**config.mk**
```make
export PLATFORM = ihp-sg13g2
export DESIGN_NAME = pixel_fb_writer
export DESIGN_NICKNAME = d
export VERILOG_FILES = /design/src/rtl/pixel_fb_writer.sv
export SDC_FILE = /design/constraint.sdc
export NUM_CORES = 1
export LEC_CHECK = 0
export BUFFER_PORTS_ARGS = -buffer_cell sg13g2_buf_2
export CAP_MARGIN = 20
export CORE_ASPECT_RATIO = 0.5
export CORE_MARGIN = 20
export CORE_UTILIZATION = 46
export CTS_CLUSTER_DIAMETER = 40
export DETAILED_ROUTE_END_ITERATION = 8
export GPL_TIMING_DRIVEN = 0
export PLACE_DENSITY_LB_ADDON = 0.2
export RECOVER_POWER = 50
export SETUP_SLACK_MARGIN = 0.15
export SLEW_MARGIN = 20
export SYNTH_ARGS = -nofsm -noshare
export SYNTH_HDL_FRONTEND = slang
export SYNTH_SLANG_ARGS = --single-unit
export TNS_END_PERCENT = 30
```
**constraint.sdc**
```tcl
create_clock -name clk -period 3 [get_ports clk]
set_input_delay 0.6 -clock clk [delete_from_list [all_inputs] [get_ports clk]]
set_output_delay 0.6 -clock clk [all_outputs]
set_load 0.02 [all_outputs]
```
**src/rtl/pixel_fb_writer.sv**
```systemverilog
// Framebuffer write stage: clips rasterizer pixels, buffers them against RAM back-pressure,
// and sweeps a full-screen clear between frames.
module pixel_fb_writer #(
    parameter int unsigned SCREEN_W   = 640,
    parameter int unsigned SCREEN_H   = 480,
    parameter int unsigned ADDR_W     = 19,
    parameter int unsigned COLOR_W    = 12,
    parameter int unsigned FIFO_DEPTH = 8
) (
    input  logic               clk,
    input  logic               rst,
    input  logic               pix_valid,
    output logic               pix_ready,
    input  logic [15:0]        pix_x,
    input  logic [15:0]        pix_y,
    input  logic [COLOR_W-1:0] pix_color,
    input  logic               clear_start,
    input  logic [COLOR_W-1:0] clear_color,
    output logic               clear_done,
    output logic               busy,
    output logic               fb_we,
    output logic [ADDR_W-1:0]  fb_addr,
    output logic [COLOR_W-1:0] fb_data,
    input  logic               fb_stall,
    output logic [15:0]        clipped_cnt
);

    localparam int unsigned PtrW = $clog2(FIFO_DEPTH);
    localparam int unsigned EntW = ADDR_W + COLOR_W;
    localparam logic [ADDR_W-1:0] LastAddr = ADDR_W'(SCREEN_W * SCREEN_H - 1);

    typedef enum logic [1:0] {StRun, StDrain, StClear} state_e;

    state_e              state_q, state_d;
    logic [EntW-1:0]     mem_q [FIFO_DEPTH];
    logic [PtrW-1:0]     wr_ptr_q, rd_ptr_q;
    logic [PtrW:0]       count_q;
    logic                ready_en_q;
    logic                fb_we_q, fb_we_d;
    logic [ADDR_W-1:0]   fb_addr_q, fb_addr_d;
    logic [COLOR_W-1:0]  fb_data_q, fb_data_d;
    logic [COLOR_W-1:0]  clr_color_q;
    logic                clear_done_q, clear_done_d;
    logic [15:0]         clipped_q;

    logic                fifo_full, fifo_empty;
    logic                in_bounds, accept, push, pop, load;
    logic [ADDR_W-1:0]   pix_addr;

    assign fifo_full  = (count_q == (PtrW + 1)'(FIFO_DEPTH));
    assign fifo_empty = (count_q == '0);
    assign in_bounds  = (32'(pix_x) < SCREEN_W) && (32'(pix_y) < SCREEN_H);
    assign pix_addr   = ADDR_W'(32'(pix_y) * SCREEN_W + 32'(pix_x));

    // ready_en_q keeps pix_ready low throughout reset and releases it one clock later
    assign pix_ready  = ready_en_q && (state_q == StRun) && !fifo_full;
    assign accept     = pix_valid && pix_ready;
    assign push       = accept && in_bounds;
    assign load       = !fb_we_q || !fb_stall;

    always_comb begin
        state_d      = state_q;
        fb_we_d      = fb_we_q;
        fb_addr_d    = fb_addr_q;
        fb_data_d    = fb_data_q;
        clear_done_d = 1'b0;
        pop          = 1'b0;
        unique case (state_q)
            StRun, StDrain: begin
                if (load) begin
                    if (!fifo_empty) begin
                        pop                    = 1'b1;
                        fb_we_d                = 1'b1;
                        {fb_addr_d, fb_data_d} = mem_q[rd_ptr_q];
                    end else if (state_q == StDrain) begin
                        // Last pixel write taken: first clear write goes straight out
                        state_d   = StClear;
                        fb_we_d   = 1'b1;
                        fb_addr_d = '0;
                        fb_data_d = clr_color_q;
                    end else begin
                        fb_we_d = 1'b0;
                    end
                end
                if (state_q == StRun && clear_start) state_d = StDrain;
            end
            StClear: begin
                if (load) begin
                    if (fb_addr_q == LastAddr) begin
                        fb_we_d      = 1'b0;
                        clear_done_d = 1'b1;
                        state_d      = StRun;
                    end else begin
                        fb_addr_d = fb_addr_q + 1'b1;
                    end
                end
            end
            default: state_d = StRun;
        endcase
    end

    always_ff @(posedge clk or posedge rst) begin
        if (rst) begin
            state_q      <= StRun;
            wr_ptr_q     <= '0;
            rd_ptr_q     <= '0;
            count_q      <= '0;
            ready_en_q   <= 1'b0;
            fb_we_q      <= 1'b0;
            fb_addr_q    <= '0;
            fb_data_q    <= '0;
            clr_color_q  <= '0;
            clear_done_q <= 1'b0;
            clipped_q    <= '0;
        end else begin
            state_q      <= state_d;
            ready_en_q   <= 1'b1;
            fb_we_q      <= fb_we_d;
            fb_addr_q    <= fb_addr_d;
            fb_data_q    <= fb_data_d;
            clear_done_q <= clear_done_d;
            if (push) wr_ptr_q <= wr_ptr_q + 1'b1;
            if (pop)  rd_ptr_q <= rd_ptr_q + 1'b1;
            count_q <= count_q + (PtrW + 1)'(push) - (PtrW + 1)'(pop);
            if (state_q == StRun && clear_start) clr_color_q <= clear_color;
            if (accept && !in_bounds && clipped_q != 16'hFFFF) clipped_q <= clipped_q + 1'b1;
        end
    end

    // Payload storage needs no reset; pointers and count define validity
    always_ff @(posedge clk) begin
        if (push) mem_q[wr_ptr_q] <= {pix_addr, pix_color};
    end

    assign fb_we       = fb_we_q;
    assign fb_addr     = fb_addr_q;
    assign fb_data     = fb_data_q;
    assign clear_done  = clear_done_q;
    assign clipped_cnt = clipped_q;
    assign busy        = !fifo_empty || fb_we_q || (state_q != StRun);

endmodule

```
# Word level (Yosys, flattened, before mapping)
# Memories as Yosys holds them, arrays and structs flattened.
# Index checks and enable logic that the tools add are counted.
op_classes:
  n_addsub: 7
  multipliers: 1
  order_cmp: 2
  n_eq_ne: 14
  n_mux: 29
  n_reduce_logical: 25
op_table:
  columns: ["cell", "count"]
  rows:
  - ["$mux W19", 5]
  - ["$pmux W19 S2", 1]
  - ["$mux W12", 2]
  - ["$add A19 B1 Y19 const B", 1]
  - ["$add A19 B16 Y19", 1]
  - ["$eq A19 B19 Y1 const B", 1]
  - ["$add A16 B1 Y16 const B", 1]
  - ["$lt A16 B10 Y1 const B", 1]
  - ["$lt A16 B9 Y1 const B", 1]
  - ["$mul A16 B3 Y12 const B", 1]
  - ["$ne A16 B16 Y1 const B", 1]
  - ["$mux W1", 13]
  - ["$mux W2", 6]
  - ["$ne A3 B3 Y1 const B", 4]
  - ["$reduce_and A5 Y1", 2]
  - ["$logic_and A1 B1 Y1", 8]
  - ["$ne A2 B2 Y1 const B", 4]
  - ["$add A3 B1 Y3 const B", 2]
  - ["$logic_not A1 Y1", 5]
  - ["$add A4 B1 Y4", 1]
  - ["$eq A4 B4 Y1 const B", 1]
  - ["$logic_not A4 Y1", 1]
  - ["$pmux W2 S2", 1]
  - ["$reduce_and A4 Y1", 1]
  - ["10 further kinds", 13]
totals:
  regBits: 74
  ram_bits: 248
  output_inout_bits: 51
  wordCells: 90
  mem_count: 1
memory_table:
  columns: ["name", "words", "word_bits", "read_ports", "rd_ports_with_merged_regs", "wr", "line_no", "source"]
  rows:
  - ["mem_q", 8, 31, 1, 0, 1, "35", "logic [EntW-1:0] mem_q [FIFO_DEPTH];"]

# Logic depth before layout (Yosys ltp)
# Gate-level depths: netlist of run 1.
logic_depth:
  depth_word: 7
  depth_mapped: 15

# Least setup slack after synthesis of run 1
# No wires, ideal clock.
synth_timing:
  kind: "input-to-reg"
  from: "in pix_y[4]"
  to: "mem mem_q[0][30] (netlist bit)"
  setup_ps: 135
  arrival_ps: 2144
  required_ps: 2865
  path_slack_ps: 721
  path_stages: 13
  n_path_buf: 3
  path_cell_list: "buf_8 -> or3_1 -> a22oi_1 -> o21ai_1 -> buf_4 -> a221oi_1 -> a21oi_2 -> a221oi_1 -> nand4_1 -> nor3_1 -> mux2_1 -> buf_8 -> a22oi_1"
synth_via:
  elab_chain_len: 5
synth_rtl:
  columns: ["element", "line_no", "source"]
  rows:
  - ["from (decl)", "15", "input logic [15:0] pix_y,"]
  - ["parallel branches: the longest is 5 deep, another holds $add A19 B16 Y19", null, null]
  - ["to (decl)", "35", null]
# Parallel ways; which one is timed is not known.

# Worst setup path after layout of run 1
layout_timing:
  from: "in pix_y[1]"
  to: "mem mem_q[6][30] (netlist bit)"
# The elaborated chain is that of the path after synthesis.

==> results of run 1 <==
## cells by family after synthesis
logic type             share of synthesized area (%)
other                                         0.0247
multiplexers                                    20.2
flip-flops                                      53.7
AO/OA/AOI/OAI                                   8.41
buffers and inverters                           4.78
XOR/XNOR                                        2.82
AND/OR/NAND/NOR                                 9.99
## report_power, final
part / internal [mW] / switching [mW] / total (mW)
clock network: 2.94 / 1.41 / 4.35
logic: 1.41 / 1.29 / 2.70
registers: 6.23 / 0.135 / 6.37
## flip-flops by register name, summed over array words and instances, names as in the netlist
signal / cells
fb_addr: 19
mem_q: 248
rd_ptr_q: 3
clr_color_q: 12
ready_en_q: 1
fb_we: 1
clear_done: 1
state_q: 2
count_q: 4
fb_data: 12
clipped_cnt: 16
wr_ptr_q: 3
## metrics by stage
stage,setup WS (ps),hold slack (ps),TNS (ps),cells
CTS,192,283,0,1894
global placement,-81.4,271,-704,1723
detailed placement,-476,276,-28160,1812
floorplan,721,262,0,1641
global route,83.1,294,0,1896
finish,267,281,0,1896
## how the worst max path moves through the flow
stage / startpoint / slack [ps] / cells past startpoint / end
floorplan: pix_y[4] / 720 / 13 / mem_q[0][30]
global placement: pix_y[9] / -80 / 12 / mem_q[7][11]
detailed placement: pix_y[6] / -480 / 17 / mem_q[3][25]
CTS: pix_y[1] / 190 / 15 / mem_q[6][30]
global route: pix_y[8] / 80 / 17 / mem_q[3][17]
finish: pix_y[1] / 270 / 16 / mem_q[6][30]
## layout make-up
class	instances	area (um^2)	share of cell area, %
clock inverters	21	143	0.405
plain buffers	134	1250	3.53
tie cells	249	1810	5.11
repair buffers	173	1360	3.84
flip-flops and latches	322	15800	44.6
inverters	27	149	0.420
multi-input cells	909	12200	34.4
clock buffers	61	2720	7.70
## tightest hold or removal path, delay by kind of cell (launching register included)
family / cells / cell delay, ps
flip-flops: 1 / 170
AND/OR/NAND/NOR: 1 / 40
AO/OA/AOI/OAI: 1 / 40
## timing repair
| item | 4_1_cts | 5_1_grt |
|---|---|---|
| setup buffers | 0 | 2 |
| gates resized for setup | 7 | 11 |
| hold buffers | 0 | 0 |
| endpoints found under the setup margin | 73 | 84 |
| pin swaps | 1 | 5 |
## routing by layer
metal,track usage (%),vias up,part of all wire [%]
Metal1,-,5995,-
Metal2,20.5,5205,50
Metal3,15.7,158,48
Metal4,0,3,1.5
Metal5,0,-,0.054
## synthesized netlist by cell type (14+ instances only)
| cell type | n |
|---|---|
| mux2_1 | 197 |
| nand3_1 | 24 |
| a22oi_1 | 39 |
| xor2_1 | 14 |
| a21o_1 | 20 |
| nor2b_1 | 14 |
| xnor2_1 | 43 |
| buf_1 | 98 |
| o21ai_1 | 110 |
| buf_2 | 21 |
| inv_1 | 26 |
| nor2_1 | 73 |
| dfrbpq_1 | 322 |
| nand2_1 | 130 |
| nand2b_1 | 20 |
| a21oi_1 | 65 |
| mux4_1 | 62 |
| nand4_1 | 15 |
==> metrics.txt, run 1 <==
clock period minus worst slack 2730 ps; setup slack, reg-to-reg 590 ps; first-pass GRT wire length 89.7 mm; max frequency 366 MHz; worst-margin pin slew between 500 and 600 ps; Routed Antenna Nets 0; Synth Area per Inst 21.1 um^2; Worst Hold Depth 2; Final Hold Viols 0; clock tree from TritonCTS built; most common cell after layout, fill and taps aside dfrbpq_1; Layout Skew around 6 ps; Post-Syn Area 29300 um^2; DR WL Metal4 912 um; Port Buffers between 80 and 90; Syn. warnings 1; largest net degree at the start of global routing 9; most frequent cells in the layout dfrbpq_1, tiehi, buf_1; DR WL/cell 31.5 um; Bufs and invs on worst path 6; Die Width 397 um; fraction of layout cells with a size suffix above 1 8.65%; site row count 46; area leader, netlist dfrbpq_1; pins over their fanout limit 0; Max-slew headroom 76.7%; crit-path max cell delay 240 ps; vias in the first global route 12200; CP cell instances buf_16, buf_1, buf_16, buf_1, and2_1, a22oi_1, o21ai_1, a22oi_1, mux2_1, a221oi_1, nand4_1, buf_4, o21ai_1, buf_4, nand2_2, a22oi_1; Core ar. 62000 um^2; Final Setup Violations 0; critical path's slowest cell o21ai_1; num ports 112; H-tree Lvls 3; Sink Count about 320; Fillers 3190; Final Wtd Congestion 0.512; Hold Path Sink mem_q[6][20]; CP most frequent cell a22oi_1; Max Cap Viol 0; Synth Register Bits 322; Critical Setup Path Class input pin to flip-flop; Total Wirelength approximately 60 mm; Root Buffer buf_16; Peak VDD IR 0.00905 V; Tapcell Cnt 0; DR vias 11400; ys flop type dfrbpq_1; Final Cell Area 35400 um^2; Die Ht 219 um; total power draw roughly 13 mW; die area ~87000 um^2; top cells by area, synth dfrbpq_1, mux2_1, mux4_1; Pre-antenna DRT Iters 4; status finished, final reports clean; CP Launch Type input pin; vias per cell 5.99; n_diodes 0; worst skew pair latency 280 ps; post-synthesis sequential area ratio 53.7%; capturing point of the worst reg2reg path mem_q[4][25]; CP top delay family compound AO/OA/AOI/OAI gates; total grt overflow 0; RSZ-0062 raised after global routing no; Worst setup EP type flip-flop; CTS clk-pin slew, worst paths around 20 ps; Post-layout nets between 1500 and 2000; DRC viols 0; Power per Cell Area 379 nW/um^2; worst-path maximum fanout 8; antenna violations before repair 0; max-slew violation total from the final report 0; Placed Area 32500 um^2; Max Buffers Root-to-Sink 3; Pleak 1890 nW; Metal2 WL 30.1 mm; worst path arrival time 2870 ps; synth unique cells 40; Metal3 WL about 29 mm; Post-Synthesis Cells 1393; r2r startpoint state_q[1]; top-area cell type share of the netlist area 53.7%; Min-Delay Startpoint mem_q[6][20]; initial DRC count 582; HP Class flip-flop to flip-flop; CP Data Required Time 3140 ps; post-layout util 57.1%; fin crit share 91.1%; HPWL after detailed placement 46.3 mm; Starting Density between 40% and 50%; GR Util All Layers 8.93%; R2R depth 17; Area Growth Syn to Fin 20.6%; clock buffer count from CTS 56
(Power assumes the default switching activity.)
==> run 2: changes to the inputs <==
--- a/config.mk
+++ b/config.mk
@@ -7,13 +7,12 @@
 export LEC_CHECK = 0
 export BUFFER_PORTS_ARGS = -buffer_cell sg13g2_buf_2
 export CAP_MARGIN = 20
-export CORE_ASPECT_RATIO = 0.5
 export CORE_MARGIN = 20
 export CORE_UTILIZATION = 46
 export CTS_CLUSTER_DIAMETER = 40
 export DETAILED_ROUTE_END_ITERATION = 8
 export GPL_TIMING_DRIVEN = 0
-export PLACE_DENSITY_LB_ADDON = 0.2
+export PLACE_DENSITY = 0.65
 export RECOVER_POWER = 50
 export SETUP_SLACK_MARGIN = 0.15
 export SLEW_MARGIN = 20
==> metrics.txt, run 2 (synthesized netlist as in run 1, its figures left out) <==
status finished, violations left; violated checks fanout limit; max frequency 362 MHz (-1.0%); Fillers 3150 (-1.3%); DR WL Metal4 857 um (-6.0%); setup ws final 238 ps (-28.4 ps); Power per Cell Area 411 nW/um^2 (+8.3%); Core ar. 62900 um^2 (+1.4%); Cell Int Power 11.9 mW (+13%); die area 85600 um^2 (-1.4%); crit-path max cell delay 280 ps (+40 ps); CP top delay family buffers and inverters; max-slew violation total from the final report 0 (unchanged); RSZ-0062 raised after global routing no; vias in the first global route 12400 (+1.6%); CP Launch Type input pin; site row count 66 (+43%); CP Data Required Time 3270 ps (+130 ps); Final Setup Violations 0 (unchanged); H-tree Lvls 4 (+1); Max Buffers Root-to-Sink 3 (unchanged); Metal3 WL 28.2 mm (-2.0%); Clk pwr share 39.7% (+7.3 points); Total Wirelength 59.8 mm (about the same); Final Hold Viols 0 (unchanged); pins over their fanout limit 1 (+1); num ports 112 (unchanged); most common cell after layout, fill and taps aside dfrbpq_1; CP most frequent cell buf_2; worst-path maximum fanout 8 (unchanged); Reg area 15800 um^2 (unchanged); DR vias 11600 (+2.5%); initial DRC count 486 (-16%); Reg with most FFs mem_q; Max-slew headroom 78.8% (+2.1 points); most frequent cells in the layout dfrbpq_1, tiehi, buf_1; Starting Density 46.7% (-0.64 points); Metal2 WL 30.8 mm (+2.1%); DR WL/cell 30.9 um (-2.0%); Routed Antenna Nets 0 (unchanged); Bufs and invs on worst path 9 (+3); Root Buffer buf_8; n_diodes 0 (unchanged); total grt overflow 0 (unchanged); Die Ht 293 um (+34%); HPWL after detailed placement 45.6 mm (-1.4%); Final Wtd Congestion 0.503 (-1.6%); Tapcell Cnt 0 (unchanged); CP cell instances buf_2, buf_2, buf_1, nand4_1, nand3_1, nor2_2, nor2b_1, buf_2, and2_1, buf_1, nand2_1, nor2_1, buf_1, buf_1, buf_2, buf_2, mux2_1; HP Class flip-flop to flip-flop; worst path arrival time 3030 ps (+160 ps); # hold bufs at CTS 0 (unchanged); post-place setup slack -292 ps (+185 ps); Critical Setup Path Class input pin to flip-flop; worst-margin pin slew 531 ps (-51.6 ps); Peak VDD IR 0.0111 V (+22%); worst skew pair latency 390 ps (+110 ps); Sink Count 322 (unchanged); Pre-antenna DRT Iters 4 (unchanged); Max Cap Viol 0 (unchanged); Die Width 293 um (-26%); critical path's slowest cell buf_1; antenna violations before repair 0 (unchanged); Setup TNS 0 ps (unchanged); CTS clk-pin slew, worst paths 20 ps (about the same); Multi-input gate area 12200 um^2 (about the same); Comb pwr share 18.0% (-2.1 points); DRC viols 0 (unchanged); Worst setup EP type flip-flop; first-pass GRT wire length 90.8 mm (+1.2%); Port Buffers 82 (unchanged); Area Growth Syn to Fin 24.9%; vias per cell 6.02 (+0.45%); largest net degree at the start of global routing 17 (+8); fin crit share 92.1% (+0.95 points); GR Util All Layers 9.14% (+0.21 points); fraction of layout cells with a size suffix above 1 10.0% (+1.4 points); share of power burned in registers 42.3% (-5.2 points); Net Switching 3.12 mW (+10%); Post-layout nets 1955 (+1.1%); Pleak 1900 nW (+0.55%); sw frac 20.7% (-0.41 points); clock tree from TritonCTS built; clock buffer count from CTS 79 (+41%); max reg flops 248 (unchanged); Layout Skew 7.14 ps (+1.16 ps); clock period minus worst slack 2760 ps (+28.4 ps)
run 2: cell count changes in the layout (fill, tap and decap cells not counted), sizes merged:
| cell | before | now |
|---|---|---|
| inv | 48 | 56 |
| buf | 368 | 398 |
run 2: worst paths after layout:
kind / from / endpoint / slack [ps] / cells after the start
min in group asynchronous: rst / clipped_cnt[12] / 830 / 4
worst max register to register: state_q[1] / mem_q[3][25] / 400 / 17
worst max-delay path: pix_y[6] / mem_q[3][25] / 240 / 17
max in group asynchronous: rst / clr_color_q[8] / 1640 / 6
worst min-delay path: mem_q[1][19] / mem_q[1][19] / 280 / 2
worst min register to register: mem_q[1][19] / mem_q[1][19] / 280 / 2
run 2: layout make-up:
cell class | count | share of cell area, %
buffer | 134 | 3.39
clock buffer | 92 | 10.8
clock inverter | 29 | 0.579
inverter | 27 | 0.406
multi-input combinational | 909 | 33.2
sequential | 322 | 43.0
tie | 249 | 4.93
timing repair buffer | 172 | 3.65
run 2: power groups by stage:
stage | sequential, mW | clock, mW | combinational, mW
2_1_floorplan | 6.47 | 0 | 1.91
3_3_place_gp | 6.42 | 0 | 2.63
3_5_place_dp | 6.41 | 0 | 2.73
4_1_cts | 6.37 | 5.99 | 2.74
5_1_grt | 6.39 | 6.17 | 2.90
6_report | 6.37 | 5.98 | 2.71
run 2: worst min-delay path, cell delays in order (launching register included):
cell and delay [ps]:
dfrbpq_1 170, nand2_1 30, o21ai_1 40
run 2: stage by stage:
step	hold WS (ps)	util [%]	power [mW]	instances	cell area (um^2)
2_1_floorplan	262	-	8.37	1641	31100
3_3_place_gp	271	50.7	9.05	1723	31900
3_5_place_dp	278	51.7	9.14	1811	32500
4_1_cts	283	58.4	15.1	1932	36700
5_1_grt	290	58.3	15.5	1934	36700
6_report	283	58.3	15.1	1934	36700
run 2: repair_timing:
item	CTS	global route
pin swaps	0	2
gates cloned	0	0
setup buffers	0	2
resized for setup	1	1
endpoints found under the setup margin	1	21
run 2: routing by layer:
layer	track usage (%)	part of all wire [%]
Metal5	0	0
Metal3	15.4	47
Metal2	21.8	51
Metal4	0.0252	1.4
==> run 3: changes to the inputs <==
==> constraint.sdc (replaced) <==
create_clock -name clk -period 3.29 [get_ports clk]
set_input_delay 0.658 -clock clk [delete_from_list [all_inputs] [get_ports clk]]
set_output_delay 0.658 -clock clk [all_outputs]
set_load 0.02 [all_outputs]
==> metrics.txt, run 3 (synthesized netlist as in run 1, its figures left out) <==
worst setup path startpoint pix_y[8]; Cell Int Power 10.9 mW (-9.0%); initial DRC count 434 (-11%); Root Buffer buf_8; Die Width 293 um (unchanged); DR WL Metal4 727 um (-15%); share of power burned in registers 42.4% (about the same); capturing point of the worst reg2reg path mem_q[3][25]; Net Switching 2.85 mW (-8.8%); Pre-antenna DRT Iters 4 (unchanged); site row count 66 (unchanged); # resized after CTS 0 (-1); R2R depth 17 (unchanged); vias in the first global route 12400 (-0.048%); RSZ-0062 raised after global routing no; DR WL/cell 30.9 um (about the same); # hold bufs at CTS 0 (unchanged); Sink Count 322 (unchanged); Final Wtd Congestion 0.503 (unchanged); CP Launch Type input pin; highest routing layer actually used Metal4; Placed Area 32500 um^2 (unchanged); clock tree from TritonCTS built; Area Growth Syn to Fin 24.8%; most frequent cells in the layout dfrbpq_1, tiehi, buf_1; Clk pwr share 39.7% (about the same); DRC viols 0 (unchanged); Routed Antenna Nets 0 (unchanged); worst skew pair latency 390 ps (about the same); Max Cap Viol 0 (unchanged); Layout Skew 7.38 ps (+0.241 ps); Total Wirelength 59.8 mm (about the same); max frequency approximately 330 MHz; CTS clk-pin slew, worst paths 20 ps (about the same); CP Data Required Time 3560 ps (+290 ps); max-slew violation total from the final report 0 (unchanged); hold slack 283 ps (+0.362 ps); Critical Setup Path Class input pin to flip-flop; Peak VDD IR 0.00772 V (-30%); CP top delay family buffers and inverters; Post-CTS Setup Inserts 0 (unchanged); worst path arrival time 3270 ps (+240 ps); total grt overflow 0 (unchanged); Core ar. 62900 um^2 (unchanged); n_diodes 0 (unchanged); Tapcell Cnt 0 (unchanged); violated checks fanout limit; HPWL after detailed placement 45.6 mm (unchanged); status finished, violations left; Final Setup Violations 0 (unchanged); pins over their fanout limit 1 (unchanged); Post-layout nets 1953 (-0.10%); vias per cell 5.99 (-0.40%); critical path's slowest cell nor2_1; Power per Cell Area 375 nW/um^2 (-8.8%); clock buffer count from CTS 79 (unchanged); placed insts 1811 (unchanged); Layout Cells excl Fill 1932 (-0.10%); Worst setup EP type flip-flop; total power draw 13.7 mW (-8.9%); Final Hold Viols 0 (unchanged); largest net degree at the start of global routing 17 (unchanged); most common cell after layout, fill and taps aside dfrbpq_1; die area 85600 um^2 (unchanged); worst-path maximum fanout 8 (unchanged); DR vias 11600 (-0.51%); Port Buffers 82 (unchanged); GR Util All Layers 9.14% (about the same); Die Ht 293 um (unchanged); sw frac 20.8% (+0.038 points); Bufs and invs on worst path 9 (unchanged); num ports 112 (unchanged); Reg with most FFs mem_q; max reg flops 248 (unchanged); first-pass GRT wire length 90.8 mm (about the same); fraction of layout cells with a size suffix above 1 9.78% (-0.25 points); r2r startpoint state_q[1]; Max-slew headroom 78.5% (-0.27 points); CP cell instances buf_1, buf_1, buf_1, nand4_1, nand3_1, nor2_1, nor2b_1, buf_1, and2_1, buf_2, nand2_1, nor2_1, buf_2, buf_1, buf_2, buf_1, mux2_1; CP most frequent cell buf_1; clock period minus worst slack approximately 3000 ps; H-tree Lvls 4 (unchanged); fin crit share 91.3%; Max Buffers Root-to-Sink 3 (unchanged); Metal3 WL 28.1 mm (-0.12%); setup slack, reg-to-reg 620 ps (+220 ps); Pleak 1900 nW (+0.10%); Worst setup endpoint mem_q[3][25]; crit-path max cell delay 280 ps (about the same); Setup TNS 0 ps (unchanged); antenna violations before repair 0 (unchanged); Metal2 WL 30.9 mm (+0.45%); Starting Density 46.7% (unchanged); Comb pwr share 17.9% (about the same); worst-margin pin slew 538 ps (+6.85 ps); Final Cell Area 36600 um^2 (-0.15%); critical path depth 17 (unchanged); HP Class flip-flop to flip-flop
==> run 3: cell count changes in the layout (fill, tap and decap cells not counted), sizes merged <==
cell  before  now
buf      398  396
==> run 3: layout make-up <==
cell class,count,area (um^2)
inverter,27,149
timing repair buffer,170,1290
clock buffer,92,3980
tie,249,1810
fill,3153,26300
buffer,134,1240
sequential,322,15800
clock inverter,29,212
multi-input combinational,909,12200
==> run 3: worst min path at each step <==
stage | start | end | cells past startpoint
after floorplan | mem_q[1][19] | mem_q[1][19] | 2
after global placement | mem_q[6][22] | mem_q[6][22] | 2
after detailed placement | mem_q[7][27] | mem_q[7][27] | 2
after CTS | mem_q[6][27] | mem_q[6][27] | 2
after global routing | mem_q[0][26] | mem_q[0][26] | 2
final | mem_q[0][24] | mem_q[0][24] | 2
==> run 3: power groups by stage <==
stage	Sequential, mW	Combinational, mW	Clock, mW
after CTS	5.81	2.50	5.46
final	5.81	2.45	5.45
after global placement	5.85	2.40	0
after floorplan	5.90	1.74	0
after global routing	5.83	2.62	5.63
after detailed placement	5.85	2.49	0
==> run 3: tightest hold or removal path: stages, from the launching register on <==
cell and delay, ps:
dfrbpq_1 170, nand2_1 30, o21ai_1 40
==> run 3: routing by layer <==
layer / GRT usage [%] / up-vias
Metal4: 0.0252 / 0
Metal1: - / 6063
Metal3: 15.4 / 136
Metal5: 0 / -
Metal2: 21.8 / 5383
==> run 3: per-stage QoR <==
| step | utilization [%] | setup slack [ps] |
|---|---|---|
| after global placement | 50.7 | 300 |
| after CTS | 58.4 | 370 |
| final | 58.2 | 285 |
| after global routing | 58.2 | 101 |
| after detailed placement | 51.7 | -59.6 |
| after floorplan | - | 953 |
